`config.mk`:
```
export PLATFORM = asap7
export DESIGN_NAME = decoder_select_sequencer
export DESIGN_NICKNAME = d
export VERILOG_FILES = /design/src/rtl/decoder_sel_pkg.sv /design/src/rtl/switch_debounce.sv /design/src/rtl/decoder_select_sequencer.sv
export SDC_FILE = /design/constraint.sdc
export NUM_CORES = 1
export LEC_CHECK = 0
export ABC_CLOCK_PERIOD_IN_PS = 460
export BUFFER_PORTS_ARGS = -buffer_cell BUFx2_ASAP7_75t_R
export CORE_MARGIN = 2
export CORE_UTILIZATION = 45
export CORNER = WC
export DETAILED_ROUTE_END_ITERATION = 8
export PLACE_DENSITY = 0.68
export SETUP_SLACK_MARGIN = 5.0
export SLEW_MARGIN = 25
export SYNTH_ARGS = -nofsm -noshare
export SYNTH_HDL_FRONTEND = slang
export SYNTH_SLANG_ARGS = --single-unit
```
`constraint.sdc`:
```
# times in ps, capacitances in fF
create_clock -name clk -period 460 [get_ports clk]
set_clock_uncertainty 5 [all_clocks]
set_input_delay 23 -clock clk [delete_from_list [all_inputs] [get_ports clk]]
set_output_delay 23 -clock clk [all_outputs]
set_load 5 [all_outputs]
```
`src/rtl/decoder_sel_pkg.sv`:
```
`default_nettype none
// ============================================================================
// Package     : decoder_sel_pkg
// Description : Shared types and default constants for the decoder select
//               sequencer (FSM state encoding, default sizing, scan
//               direction codes).
// Revision    : 1.0 - initial release
// ============================================================================
package decoder_sel_pkg;

  // Explicit 2-bit encoding; the unused code 2'd3 is steered back to MANUAL.
  typedef enum logic [1:0] {
    MANUAL = 2'd0,
    AUTO   = 2'd1,
    PAUSED = 2'd2
  } state_e;

  localparam int DEF_WIDTH           = 3;
  localparam int DEF_DEBOUNCE_CYCLES = 4;
  localparam int DEF_SCAN_DIV        = 8;

  localparam logic DIR_UP   = 1'b0;
  localparam logic DIR_DOWN = 1'b1;

endpackage : decoder_sel_pkg
`default_nettype wire

```
`src/rtl/switch_debounce.sv`:
```
`default_nettype none
// ============================================================================
// Module      : switch_debounce
// Description : One-bit switch conditioner. A two-flop synchronizer feeds a
//               disagreement counter; the debounced level toggles only after
//               the synchronized level has differed from it for
//               DEBOUNCE_CYCLES consecutive cycles.
// Ports       : clk     - clock
//               rst     - synchronous active-high reset
//               i_raw   - raw asynchronous switch level
//               o_deb   - debounced level (registered)
//               o_idle  - counter is zero and synchronized level == debounced
// Revision    : 1.0 - initial release
// ============================================================================
module switch_debounce
  import decoder_sel_pkg::*;
#(
  parameter int DEBOUNCE_CYCLES = DEF_DEBOUNCE_CYCLES
) (
  input  logic clk,
  input  logic rst,
  input  logic i_raw,
  output logic o_deb,
  output logic o_idle
);

  localparam int              CW     = $clog2(DEBOUNCE_CYCLES + 1);
  localparam logic [CW-1:0]   c_LAST = CW'(DEBOUNCE_CYCLES - 1);

  logic          r_sync1;
  logic          r_sync2;
  logic          r_deb;
  logic [CW-1:0] r_cnt;

  always_ff @(posedge clk) begin
    if (rst) begin
      r_sync1 <= 1'b0;
      r_sync2 <= 1'b0;
      r_deb   <= 1'b0;
      r_cnt   <= '0;
    end else begin
      r_sync1 <= i_raw;
      r_sync2 <= r_sync1;
      if (r_sync2 != r_deb) begin
        // Accept the new level on the edge where the count would reach
        // DEBOUNCE_CYCLES; the counter never actually holds that value.
        if (r_cnt == c_LAST) begin
          r_deb <= ~r_deb;
          r_cnt <= '0;
        end else begin
          r_cnt <= r_cnt + 1'b1;
        end
      end else begin
        // Any agreement discards a partially counted glitch.
        r_cnt <= '0;
      end
    end
  end

  assign o_deb  = r_deb;
  assign o_idle = (r_cnt == '0) && (r_sync2 == r_deb);

endmodule : switch_debounce
`default_nettype wire

```
`src/rtl/decoder_select_sequencer.sv`:
```
`default_nettype none
// ============================================================================
// Module      : decoder_select_sequencer
// Description : Produces the select code for the 3-to-8 LED decoder. In
//               MANUAL mode the code follows the debounced switches; in AUTO
//               mode it steps up or down once every SCAN_DIV clocks and can
//               be paused.
// Ports       : clk          - clock, rising edge
//               rst          - synchronous active-high reset
//               sw_in        - raw switch levels [WIDTH]
//               mode_auto    - 0 = MANUAL, 1 = AUTO scan
//               scan_dir     - AUTO direction, 0 = up, 1 = down
//               pause        - freezes AUTO scanning while high
//               sel_out      - registered select code [WIDTH]
//               sel_changed  - pulse in first cycle sel_out holds a new value
//               stable       - all debouncers idle (registered)
// Revision    : 1.0 - initial release
// ============================================================================
module decoder_select_sequencer
  import decoder_sel_pkg::*;
#(
  parameter int WIDTH           = DEF_WIDTH,
  parameter int DEBOUNCE_CYCLES = DEF_DEBOUNCE_CYCLES,
  parameter int SCAN_DIV        = DEF_SCAN_DIV
) (
  input  logic             clk,
  input  logic             rst,
  input  logic [WIDTH-1:0] sw_in,
  input  logic             mode_auto,
  input  logic             scan_dir,
  input  logic             pause,
  output logic [WIDTH-1:0] sel_out,
  output logic             sel_changed,
  output logic             stable
);

  localparam int            PW         = $clog2(SCAN_DIV);
  localparam logic [PW-1:0] c_PRE_LAST = PW'(SCAN_DIV - 1);

  logic [WIDTH-1:0] w_deb;
  logic [WIDTH-1:0] w_idle;

  genvar gi;
  generate
    for (gi = 0; gi < WIDTH; gi++) begin : g_bit
      switch_debounce #(
        .DEBOUNCE_CYCLES (DEBOUNCE_CYCLES)
      ) u_deb (
        .clk    (clk),
        .rst    (rst),
        .i_raw  (sw_in[gi]),
        .o_deb  (w_deb[gi]),
        .o_idle (w_idle[gi])
      );
    end
  endgenerate

  state_e           r_state;
  state_e           w_state_nxt;
  logic [PW-1:0]    r_pre;
  logic [PW-1:0]    w_pre_nxt;
  logic [WIDTH-1:0] r_sel;
  logic [WIDTH-1:0] w_sel_nxt;
  logic             r_chg;
  logic             r_stable;

  always_comb begin
    w_state_nxt = r_state;
    w_pre_nxt   = r_pre;
    w_sel_nxt   = r_sel;
    case (r_state)
      MANUAL: begin
        if (mode_auto) begin
          // Entry cycle holds the current code and restarts the interval.
          w_state_nxt = AUTO;
          w_pre_nxt   = '0;
        end else begin
          w_sel_nxt = w_deb;
        end
      end
      AUTO, PAUSED: begin
        if (!mode_auto) begin
          // Leaving scan wins over pause; no step in the exit cycle.
          w_state_nxt = MANUAL;
          w_pre_nxt   = '0;
        end else if (pause) begin
          // Frozen: a terminal count arriving now is simply not taken.
          w_state_nxt = PAUSED;
        end else begin
          // The resume cycle already counts, continuing from the frozen value.
          w_state_nxt = AUTO;
          if (r_pre == c_PRE_LAST) begin
            w_pre_nxt = '0;
            w_sel_nxt = (scan_dir == DIR_DOWN) ? (r_sel - 1'b1) : (r_sel + 1'b1);
          end else begin
            w_pre_nxt = r_pre + 1'b1;
          end
        end
      end
      default: begin
        w_state_nxt = MANUAL;
        w_pre_nxt   = '0;
      end
    endcase
  end

  always_ff @(posedge clk) begin
    if (rst) begin
      r_state  <= MANUAL;
      r_pre    <= '0;
      r_sel    <= '0;
      r_chg    <= 1'b0;
      r_stable <= 1'b0;
    end else begin
      r_state  <= w_state_nxt;
      r_pre    <= w_pre_nxt;
      r_sel    <= w_sel_nxt;
      r_chg    <= (w_sel_nxt != r_sel);
      r_stable <= &w_idle;
    end
  end

  assign sel_out     = r_sel;
  assign sel_changed = r_chg;
  assign stable      = r_stable;

endmodule : decoder_select_sequencer
`default_nettype wire

```
Word-level counts from Yosys, hierarchy flattened
Index checks and enable logic that the tools add are counted.
{"block": "classes", "div": 0, "n_mul": 0, "n_eq_ne": 15, "magnitude_cmp": 0, "bitwise_logic": 6, "n_addsub": 6, "shift": 0, "n_mux": 15, "reduce_logical": 16}
{"operator": "3-bit 2-to-1 mux", "n": 9}
{"operator": "3-bit by 1-bit adder with 3-bit output (second input constant)", "n": 5}
{"operator": "3-bit case mux with 2 select lines", "n": 2}
{"operator": "3-bit by 2-bit == test with 1-bit output (second input constant)", "n": 3}
{"operator": "3-bit zero test", "n": 3}
{"operator": "3-bit OR reduction", "n": 3}
{"operator": "2-bit AND reduction", "n": 4}
{"operator": "2-bit 2-to-1 mux", "n": 3}
{"operator": "1-bit NOT", "n": 6}
{"operator": "2-bit case mux with 2 select lines", "n": 1}
{"operator": "1-bit == test", "n": 3}
{"operator": "3-bit == test (second input constant)", "n": 1}
{"operator": "1-bit logical AND", "n": 3}
{"operator": "1-bit != test", "n": 3}
{"operator": "3-bit != test", "n": 1}
{"operator": "3-bit != test (second input constant)", "n": 1}
{"operator": "3-bit AND reduction", "n": 1}
{"operator": "3-bit by 1-bit subtractor with 3-bit output (second input constant)", "n": 1}
{"operator": "2-bit by 1-bit == test with 1-bit output (second input constant)", "n": 1}
{"operator": "2-bit == test (second input constant)", "n": 1}
{"operator": "2-bit zero test", "n": 1}
{"operator": "2-bit != test (second input constant)", "n": 1}
{"operator": "2-bit OR reduction", "n": 1}
{"block": "word_totals", "word_cells": 75, "latchBits": 0, "romBits": 0, "mem_bits_rw": 0, "output_inout_bits": 5, "n_memories": 0, "in_bits": 8, "register_bits": 28}

Depth between registers and ports, before layout
Gate-level depths: netlist (run 1).
{"block": "logic_depth", "word_depth": 7, "ltp_mapped": 6, "depth_no_buf": 5}

Cells and area by module
Synthesis (run 1) repeated with hierarchy kept, for this count alone.
{"block": "hier_totals", "hier_cells": 160, "hier_area_um2": 21.010}
{"mod": "decoder_select_sequencer", "cells_per_inst": 88, "area_each_um2": 10.687, "n_inst": 1}
{"mod": "switch_debounce", "cells_per_inst": 24, "area_each_um2": 3.441, "n_inst": 3}

Worst setup path after synthesis (run 1)
OpenSTA, ideal clock, no wires.
{"block": "synth_timing", "path_type": "register to register", "from": "register r_pre[0]", "to": "register r_chg (netlist: sel_changed)", "stages_incl_launch_ff": 6, "period_less_slack_ps": 382.2, "arrival_ps": 348.4, "setup_ps": 28.8, "path_slack_ps": 77.8, "path_cell_list": "DFFHQNx1 OR4x1 OR5x1 OAI21x1 AO32x1 OA31x2"}
{"block": "synth_via", "elab_chain_cells": 6}
{"item": "from (decl)", "line": "decoder_select_sequencer.sv:60", "text": "logic [PW-1:0] r_pre;"}
{"item": "from (signal assigned)", "line": "decoder_select_sequencer.sv:116", "text": "r_pre <= w_pre_nxt;"}
{"item": "3-bit == test", "line": "decoder_select_sequencer.sv:92", "text": "if (r_pre == c_PRE_LAST) begin"}
{"item": "3-bit 2-to-1 mux", "line": "decoder_select_sequencer.sv:92"}
{"item": "3-bit 2-to-1 mux", "line": "decoder_select_sequencer.sv:86", "text": "end else if (pause) begin"}
{"item": "3-bit 2-to-1 mux", "line": "decoder_select_sequencer.sv:82", "text": "if (!mode_auto) begin"}
{"item": "3-bit case mux with 2 select lines", "line": "decoder_select_sequencer.sv:71", "text": "case (r_state)"}
{"item": "3-bit != test", "line": "decoder_select_sequencer.sv:118", "text": "r_chg <= (w_sel_nxt != r_sel);"}
{"item": "to (signal assigned)", "line": "decoder_select_sequencer.sv:118"}
{"item": "to (decl)", "line": "decoder_select_sequencer.sv:64", "text": "logic r_chg;"}
No other way between the ends.
A chain may end at the register's enable or synchronous reset.

Final worst setup path (run 1)
Ends and elaborated chain as after synthesis.

==> metrics.txt, run 1 <==
main combinational cell family by area after synthesis=simple AND/OR/NAND/NOR gates; post-synthesis instance area=21.2 sq um; worst hold-check path type=in -> reg; Global Route Usage Sum=0.0357; TritonCTS clock tree=done; Tightest Pin Transition=139 ps; cell depth of the worst setup path=5; top post-synthesis cells by area=DFFHQNx1_ASAP7_75t_R (38%), OA211x2_ASAP7_75t_R (4.9%), AND2x2_ASAP7_75t_R (4.5%); Power per Cell Area=4150 nW/um^2; H-tree levels=1; filler cell count=236; first-iteration detailed-routing DRC count=53; max-cap violation count=0; detailed-routing iteration count for the pre-antenna-repair pass=2; vias in the first global route=1325; post-synthesis compound-gate area fraction=0.159; clock transition time at the flip-flop clock pins of the worst setup and hold paths=73 ps; dominant cell type by area after synthesis=DFFHQNx1_ASAP7_75t_R; largest delay contributor family on the critical path=simple AND/OR/NAND/NOR gates; Die Outline Area=118 sq um; vias post-DR=1377; gate count of the mapped netlist=162; crit path kind=reg -> reg; M4 wire length=23 microns; area fraction in and, or, nand and nor cells after synthesis=0.271; share of final-layout standard cells stronger than drive strength 1=0.440; number of top-level pins=13; DPL Wire Length=262 microns; synthesized-area fraction occupied by xor and xnor cells=0.0832; pins over their slew limit=0; post-synthesis adder-cell area fraction=0.0124; antenna cells=0; Worst Slack Setup Final=51.6 ps; global-route congestion overflow total=0; peak per-stage delay on the critical path=114 ps; Port Buffers=12; count of nets left with antenna violations after detail routing=0; most frequent cells after synthesis=DFFHQNx1_ASAP7_75t_R (28), INVx1_ASAP7_75t_R (21), AND2x2_ASAP7_75t_R (11); number of buffers added for setup after CTS=0; CTS sink cnt=28; Die H=10.9 microns; drc violations=0; top routing layer in use=M5; achievable frequency=2450 MHz; overall routed net length=343 microns; Cells on Worst Hold Path=4; number of warnings reported in the yosys synthesis log=1; root buffer cell=BUFx2_ASAP7_75t_R; NumNets Final=191; Clk Latency, worst-skew pair=78 ps; mean area per synthesized cell=0.131 sq um; total power=0.0000998 W; area growth from synthesis to layout=13.3%; series of cell instances along the critical path=OR4x1 -> OR5x1 -> OAI21x1 -> AO32x1 -> OA31x2; share of the clock period used by the worst path=0.888; critical path arrival=468 ps; required time reported for the critical path endpoint=520 ps; most frequent cell after synthesis=DFFHQNx1_ASAP7_75t_R; Worst path slowest cell=DFFHQNx1_ASAP7_75t_R; Core Rows=24; synthesized netlist net count=170; count of buffer and inverter cells on the critical path=0; Post-CTS Resized=0; pin count of the biggest net entering global routing=17; sum of negative setup slack=0 ps; Routed wire per std cell=1.49 microns; post-route M2 wirelength=132 microns; Core Region=44.1 sq um; floorplan die width=10.9 microns; final hold vios=0; worst slack at placement=59.2 ps; initial cell density of the core=0.481; most instantiated flip-flop cell in the synthesis netlist=DFFHQNx1_ASAP7_75t_R; Slew HR=0.566; placer congestion estimate=0.486; core occupancy in the finished layout=0.545; Clock Path Buffers=2; clock period minus final worst setup slack=408 ps; run status=finished, final reports clean; maximum vdd drop=1.03 mV; Worst R2R Path Depth=5; sequential area share after synthesis=0.385; number of distinct library cells after synthesis=28; RSZ-0062 raised after global routing=false; Async SR Flop Fraction=0; top-area cell type share of the netlist area=0.385; total clock buffers created by CTS=3; number of setup violations in the final report=0; count of state elements after synthesis=28; maximum fanout encountered on the critical timing path=5; critical path capture point type=flop; static power due to leakage=290 nW; wire length of the first global-routing pass=580 microns; routed wl M3=178 microns; post-detailed-route via-to-cell ratio=5.99; Critical Path Start Type=flop
state kept, by name, summed over array words and instances, names as in the netlist:
name                 flops
r_state                  2
g_bit.u_deb.r_cnt        9
sel_changed              1
g_bit.u_deb.o_deb        3
r_pre                    3
stable                   1
g_bit.u_deb.r_sync2      3
g_bit.u_deb.r_sync1      3
sel_out                  3
per-stage QoR:
step                      cells  hold WS [ps]  cell area [sq um]
after floorplan             162          22.2               21.2
after global placement      211          53.3               22.6
after detailed placement    211          53.7               22.6
after CTS                   227         0.261               23.8
after global routing        230          2.41               24.0
final                       230          7.40               24.0
placed cells by master, fill, tap and decap left out:
master,netlist,layout
OR3x1_ASAP7_75t_R,8,8
AO221x1_ASAP7_75t_R,1,1
AND3x1_ASAP7_75t_R,8,8
AOI211x1_ASAP7_75t_R,1,1
AO32x1_ASAP7_75t_R,1,1
AND2x2_ASAP7_75t_R,11,11
INVx3_ASAP7_75t_R,0,1
DFFHQNx1_ASAP7_75t_R,28,28
XOR2x2_ASAP7_75t_R,5,5
NOR3x1_ASAP7_75t_R,2,2
OR4x1_ASAP7_75t_R,4,4
AND4x1_ASAP7_75t_R,7,7
XNOR2x2_ASAP7_75t_R,6,6
OA21x2_ASAP7_75t_R,8,8
OA211x2_ASAP7_75t_R,9,9
OR5x1_ASAP7_75t_R,1,1
NAND3x1_ASAP7_75t_R,1,1
OR2x2_ASAP7_75t_R,2,2
OA31x2_ASAP7_75t_R,3,3
NOR2x1_ASAP7_75t_R,9,9
AO21x1_ASAP7_75t_R,2,2
BUFx2_ASAP7_75t_R,10,32
OAI21x1_ASAP7_75t_R,2,2
INVx1_ASAP7_75t_R,21,21
AND5x1_ASAP7_75t_R,1,1
NAND2x1_ASAP7_75t_R,5,5
NAND2x2_ASAP7_75t_R,1,1
MAJx2_ASAP7_75t_R,2,2
tightest hold or removal path: cells and delay by family:
family	cells	cell delay, ps
buffers and inverters	3	74
AND/OR/NAND/NOR	1	27
repair_timing:
item,in CTS,in global routing
endpoints found under the hold margin,10,3
hold buffers,12,3
endpoints found under the setup margin,0,0
final timing paths:
kind | startpoint | to | slack (ps)
hold / removal | sw_in[1] | g_bit[1].u_deb.r_sync1 | 7
hold reg to reg | g_bit[0].u_deb.r_sync1 | g_bit[0].u_deb.r_sync2 | 59
setup reg to reg | r_pre[0] | sel_changed | 52
setup / recovery | r_pre[0] | sel_changed | 52
metal layers:
layer,global-route usage,vias to the layer above
M1,-,584
M2,0.0725,733
M3,0.0751,49
M4,0.0136,11
M5,0.0109,0
M6,0,0
M7,0,-
cell type report:
type,instances,area (sq um),area share
multi-input cells,100,11.1,0.464
repair buffers,29,2.11,0.0880
inverters,21,0.919,0.0382
flip-flops and latches,28,8.16,0.340
clock buffers,3,0.219,0.00910
well taps,48,1.40,0.0583
clock inverters,1,0.0729,0.00303
logic make-up (layout without fill, tap and decap cells):
kind of cell | after synthesis | after routing
flip-flops | 28 | 28
XOR/XNOR | 11 | 11
AND/OR/NAND/NOR | 60 | 60
AO/OA/AOI/OAI | 27 | 27
adder cells (fa/ha/maj) | 2 | 2
buffers and inverters | 34 | 54
report_power, final:
| group | total [W] | switching (W) | internal [W] |
|---|---|---|---|
| combinational | 0.0000166 | 0.00000806 | 0.00000831 |
| sequential | 0.0000600 | 0.00000167 | 0.0000583 |
| clock | 0.0000232 | 0.0000170 | 0.00000614 |
| total | 0.0000998 | 0.0000268 | 0.0000727 |
(Power assumes the default switching activity.)
==> run 2, diff against run 1 <==
Settings changed: CORE_MARGIN 2 to 1.
==> run 2 against run 1 <==
Effect of this change: power about the same; count of clock-buffer cells in the layout did not move; core utilization decreased by 2.4 points; combinational power about the same; first-iteration DRC count shrank 53%; via count grew 1.9%; sequential power barely moved; highest routed layer unchanged.
==> metrics.txt, run 2 (synthesized netlist as in run 1, its figures left out) <==
sum of negative setup slack=0 ps (unchanged); critical path arrival=467 ps (-2 ps); number of top-level pins=13 (unchanged); global-route congestion overflow total=0 (unchanged); Slew HR=0.571 (+0.00519); Port Buffers=12 (unchanged); H-tree levels=1 (unchanged); series of cell instances along the critical path=XOR2x2 -> AND3x1 -> OA21x2 -> OA31x2 -> OA21x2; register with the most flip-flops=g_bit.u_deb.r_cnt; overall routed net length=330 microns (-3.8%); worst setup path start=r_state[1]; share of final-layout standard cells stronger than drive strength 1=0.433 (-0.00623); total clock buffers created by CTS=3 (unchanged); core occupancy in the finished layout=0.521 (-0.0237); clock period minus final worst setup slack=405 ps (-3.80 ps); Clock Path Buffers=2 (unchanged); placer congestion estimate=0.491 (+0.93%); DPL Wire Length=244 microns (-7.0%); crit path kind=reg -> reg; most common cell after layout, fill and taps aside=BUFx2_ASAP7_75t_R; Critical Path Start Type=flop; maximum vdd drop=1.03 mV (+0.87%); largest delay contributor family on the critical path=flip-flops; NumNets Final=189 (-1.0%); area growth from synthesis to layout=12.9%; required time reported for the critical path endpoint=522 ps (+2 ps); count of nets left with antenna violations after detail routing=0 (unchanged); count of buffer and inverter cells on the critical path=0 (unchanged); static power due to leakage=288 nW (-0.65%); floorplan die width=8.87 microns (-18%); critical path capture point type=flop; routed wl M3=169 microns (-5.1%); Core Region=45.9 sq um (+4.2%); achievable frequency=2470 MHz (+0.94%); dominant cell type by count on the critical path=OA21x2_ASAP7_75t_R; TritonCTS clock tree=done; Largest register FFs=9 (unchanged); pin count of the biggest net entering global routing=17 (unchanged); run status=finished, final reports clean; Global Route Usage Sum=0.0540 (+0.0183); detailed-routing iteration count for the pre-antenna-repair pass=3 (+1); maximum fanout encountered on the critical timing path=10 (+5); most frequent cells in the layout=BUFx2_ASAP7_75t_R (30), DFFHQNx1_ASAP7_75t_R (28), INVx1_ASAP7_75t_R (21); drc violations=0 (unchanged); Worst R2R Start=r_state[1]; antenna cells=0 (unchanged); final hold vios=0 (unchanged); peak per-stage delay on the critical path=145 ps (+30 ps); initial cell density of the core=0.462 (-0.0192); RSZ-0062 raised after global routing=false; share of the clock period used by the worst path=0.880 (-0.00826); Core Rows=25 (+4.2%); Post-CTS Resized=0 (unchanged); count of non-filler cells in the finished layout=230 (unchanged); vias post-DR=1403 (+1.9%); CTS sink cnt=28 (unchanged); vias in the first global route=1331 (+0.45%); M4 wire length=19 microns (-17%); worst hold-check path type=in -> reg; clock transition time at the flip-flop clock pins of the worst setup and hold paths=76 ps (+3 ps); Die Outline Area=78.6 sq um (-33%); number of setup violations in the final report=0 (unchanged); pins over their slew limit=0 (unchanged); root buffer cell=BUFx2_ASAP7_75t_R; post-route M2 wirelength=131 microns (-0.76%); Tightest Pin Transition=137 ps (-1.66 ps); wire length of the first global-routing pass=552 microns (-4.8%); Clk Latency, worst-skew pair=79 ps (about the same); post-detailed-route via-to-cell ratio=6.10 (+1.9%); Worst path slowest cell=DFFHQNx1_ASAP7_75t_R; placed insts=213 (+0.95%); Power per Cell Area=4170 nW/um^2 (+0.34%); Die H=8.87 microns (-18%); max-cap violation count=0 (unchanged); first-iteration detailed-routing DRC count=25 (-53%); Hold Crit Start=sw_in[1]; Routed wire per std cell=1.43 microns (-3.8%)
## run 2: stage by stage
stage	power, W	instance area [sq um]	setup slack (ps)	hold slack [ps]
finish	0.0000997	23.9	55.4	6.04
global route	0.000102	23.9	47.5	1.93
CTS	0.000100	23.9	57.1	4.29
detailed placement	0.0000772	22.7	63.5	53.7
global placement	0.0000769	22.7	69.0	53.3
floorplan	0.0000746	21.2	77.8	22.2
## run 2: final timing paths
| path | end | cells past startpoint | slack, ps |
|---|---|---|---|
| min reg2reg | g_bit[1].u_deb.r_sync2 | 1 | 61 |
| max reg2reg | r_pre[2] | 5 | 55 |
| max | r_pre[2] | 5 | 55 |
| min | g_bit[1].u_deb.r_sync1 | 4 | 6 |
## run 2: area by class of cell
type | instances | area, sq um
flip-flops and latches | 28 | 8.16
multi-input cells | 100 | 11.1
clock inverters | 1 | 0.0729
clock buffers | 3 | 0.219
well taps | 50 | 1.46
inverters | 21 | 0.919
repair buffers | 27 | 1.97
fillers | 226 | 22.0
## run 2: what timing repair did
action / CTS / global route
setup buffers: 0 / 0
endpoints found under the hold margin: 10 / 0
hold buffers: 13 / 0
## run 2: worst reg2reg max path: stages (launching register included)
cell	delay, ps
DFFHQNx1_ASAP7_75t_R	145
XOR2x2_ASAP7_75t_R	82
AND3x1_ASAP7_75t_R	53
OA21x2_ASAP7_75t_R	40
OA31x2_ASAP7_75t_R	37
OA21x2_ASAP7_75t_R	31
## run 2: where the power goes
part | switching, W | total [W] | internal (W) | leakage, nW
clock | 0.0000173 | 0.0000234 | 0.00000615 | 3.89
sequential | 0.00000165 | 0.0000600 | 0.0000583 | 73.8
combinational | 0.00000797 | 0.0000163 | 0.00000814 | 210
## run 2: per-layer routing
metal | vias to the layer above | GRT usage | part of all wire
M1 | 580 | - | -
M2 | 742 | 0.111 | 0.40
M3 | 68 | 0.117 | 0.51
M4 | 13 | 0.0169 | 0.058
M5 | 0 | 0.0155 | 0.027
M6 | 0 | 0 | 0
M7 | - | 0 | 0
==> run 3, diff against run 2 <==
Settings changed: CELL_PAD_IN_SITES_DETAIL_PLACEMENT set to 2, CELL_PAD_IN_SITES_GLOBAL_PLACEMENT set to 2, CORE_UTILIZATION 45 to 39, PLACE_DENSITY 0.68 to 0.83.
==> run 3 against run 2 <==
Effect of this change: via count grew 0.29%; hold slack worse by 0.42 ps; routed wire length rose by 26%; core utilization shrank 7.3 points; setup slack got worse by 5.8 ps; clock power about the same; flip-flop and latch count is the same; largest cell class unchanged.
==> metrics.txt, run 3 (synthesized netlist as in run 1, its figures left out) <==
run status=finished, final reports clean; NetSw=0.0000276 W (+2.5%); combinational group share of total power=0.162 (-0.002); vias post-DR=1407 (+0.29%); share of the clock period used by the worst path=0.892 (+0.0126); first-iteration detailed-routing DRC count=27 (+8.0%); root buffer cell=BUFx2_ASAP7_75t_R; required time reported for the critical path endpoint=514 ps (-8 ps); maximum vdd drop=1.02 mV (-1.3%); worst hold-check path type=in -> reg; maximum fanout encountered on the critical timing path=10 (unchanged); FF-to-FF setup slack=50 ps (-6 ps); placer congestion estimate=0.546 (+11%); DPL Wire Length=317 microns (+30%); number of top-level pins=13 (unchanged); Global Route Usage Sum=0.0618 (+0.00778); total power=0.000100 W (+0.56%); crit path kind=reg -> reg; Clk pwr share=0.237 (+0.002); M4 wire length=18 microns (-5.3%); Clk Latency, worst-skew pair=80 ps (about the same); number of setup violations in the final report=0 (unchanged); count of nets left with antenna violations after detail routing=0 (unchanged); internal power component=0.0000724 W (-0.14%); Routed wire per std cell=1.79 microns (+25%); vias in the first global route=1444 (+8.5%); post-detailed-route via-to-cell ratio=6.04 (-1.0%); Die Outline Area=87.9 sq um (+12%); Power per Cell Area=4180 nW/um^2 (+0.38%); most frequent cells in the layout=BUFx2_ASAP7_75t_R (29), DFFHQNx1_ASAP7_75t_R (28), INVx1_ASAP7_75t_R (21); Clock Path Buffers=2 (unchanged); Critical Path Start Type=flop; overall routed net length=417 microns (+26%); H-tree levels=1 (unchanged); Core Rows=27 (+8.0%); static power due to leakage=287 nW (-0.38%); routed wl M3=235 microns (+39%); antenna cells=0 (unchanged); share of final-layout standard cells stronger than drive strength 1=0.430 (-0.00317); core occupancy in the finished layout=0.448 (-0.0733); total clock buffers created by CTS=3 (unchanged); placed insts=216 (+1.4%); achievable frequency=2440 MHz (-1.4%); Largest register FFs=9 (unchanged); clock transition time at the flip-flop clock pins of the worst setup and hold paths=78 ps (+2 ps); post-route M2 wirelength=158 microns (+21%); pin count of the biggest net entering global routing=17 (unchanged); switch share=0.275 (+0.00513); Port Buffers=12 (unchanged); final hold vios=0 (unchanged); sum of negative setup slack=0 ps (unchanged); max-cap violation count=0 (unchanged); Tightest Pin Transition=149 ps (+12.0 ps); Core Region=53.5 sq um (+17%); Slew HR=0.533 (-0.0375); RSZ-0062 raised after global routing=false; worst slack at placement=59.8 ps (-3.70 ps); Worst Slack Setup Final=49.6 ps (-5.78 ps); TritonCTS clock tree=done; area growth from synthesis to layout=13.1%; floorplan die width=9.38 microns (+5.7%); detailed-routing iteration count for the pre-antenna-repair pass=4 (+1); global-route congestion overflow total=0 (unchanged); critical path capture point type=flop; most common cell after layout, fill and taps aside=BUFx2_ASAP7_75t_R; pins over their slew limit=0 (unchanged); initial cell density of the core=0.396 (-0.0657); Die H=9.38 microns (+5.7%); register with the most flip-flops=g_bit.u_deb.r_cnt; wire length of the first global-routing pass=694 microns (+26%); portion of total power attributed to sequential cells=0.601 (about the same); NumNets Final=188 (-0.53%); drc violations=0 (unchanged); count of non-filler cells in the finished layout=233 (+1.3%); number of buffers added for setup after CTS=0 (unchanged); critical path arrival=464 ps (-3 ps); clock period minus final worst setup slack=410 ps (+5.78 ps); CTS sink cnt=28 (unchanged)
run 3: changes by cell type in the layout (fill, tap and decap cells not counted):
| cell | delta |
|---|---|
| BUFx2_ASAP7_75t_R | -1 |
run 3: per-layer routing:
layer,share of wire,track usage
M7,0,0
M6,0,0
M5,0.012,0.0108
M4,0.043,0.0159
M3,0.56,0.146
M2,0.38,0.122
run 3: through the flow:
step	instance area, sq um	hold slack [ps]
global route	24.0	2.48
finish	24.0	5.62
CTS	24.0	5.94
floorplan	21.2	22.2
global placement	22.7	53.4
detailed placement	22.7	54.4
run 3: worst max-delay path: stages (launching register included):
cell and delay, ps:
DFFHQNx1_ASAP7_75t_R 145, XOR2x2_ASAP7_75t_R 81, AND3x1_ASAP7_75t_R 51, OA21x2_ASAP7_75t_R 39, OA31x2_ASAP7_75t_R 37, OA21x2_ASAP7_75t_R 31
run 3: power groups by stage:
stage / logic [W] / clock network, W / registers [W]
final: 0.0000163 / 0.0000237 / 0.0000603
after global routing: 0.0000171 / 0.0000252 / 0.0000605
after CTS: 0.0000164 / 0.0000240 / 0.0000603
after detailed placement: 0.0000149 / 0 / 0.0000625
after global placement: 0.0000146 / 0 / 0.0000624
after floorplan: 0.0000130 / 0 / 0.0000617
run 3: layout make-up:
| class | instances | area [sq um] |
|---|---|---|
| clock buffers | 3 | 0.219 |
| fillers | 343 | 29.6 |
| clock inverters | 1 | 0.0729 |
| multi-input cells | 100 | 11.1 |
| well taps | 54 | 1.57 |
| flip-flops and latches | 28 | 8.16 |
| inverters | 21 | 0.919 |
| repair buffers | 26 | 1.90 |
run 3: repair_timing:
item,CTS,global route
resized for setup,0,0
hold endpoints to repair,10,0
hold buffers,13,0
run 3: final timing paths:
| path | from | to | cells after the start |
|---|---|---|---|
| worst max-delay path | r_state[1] | r_pre[2] | 5 |
| worst min register to register | g_bit[0].u_deb.r_sync1 | g_bit[0].u_deb.r_sync2 | 1 |
| worst min-delay path | sw_in[1] | g_bit[1].u_deb.r_sync1 | 4 |
| worst max register to register | r_state[1] | r_pre[2] | 5 |
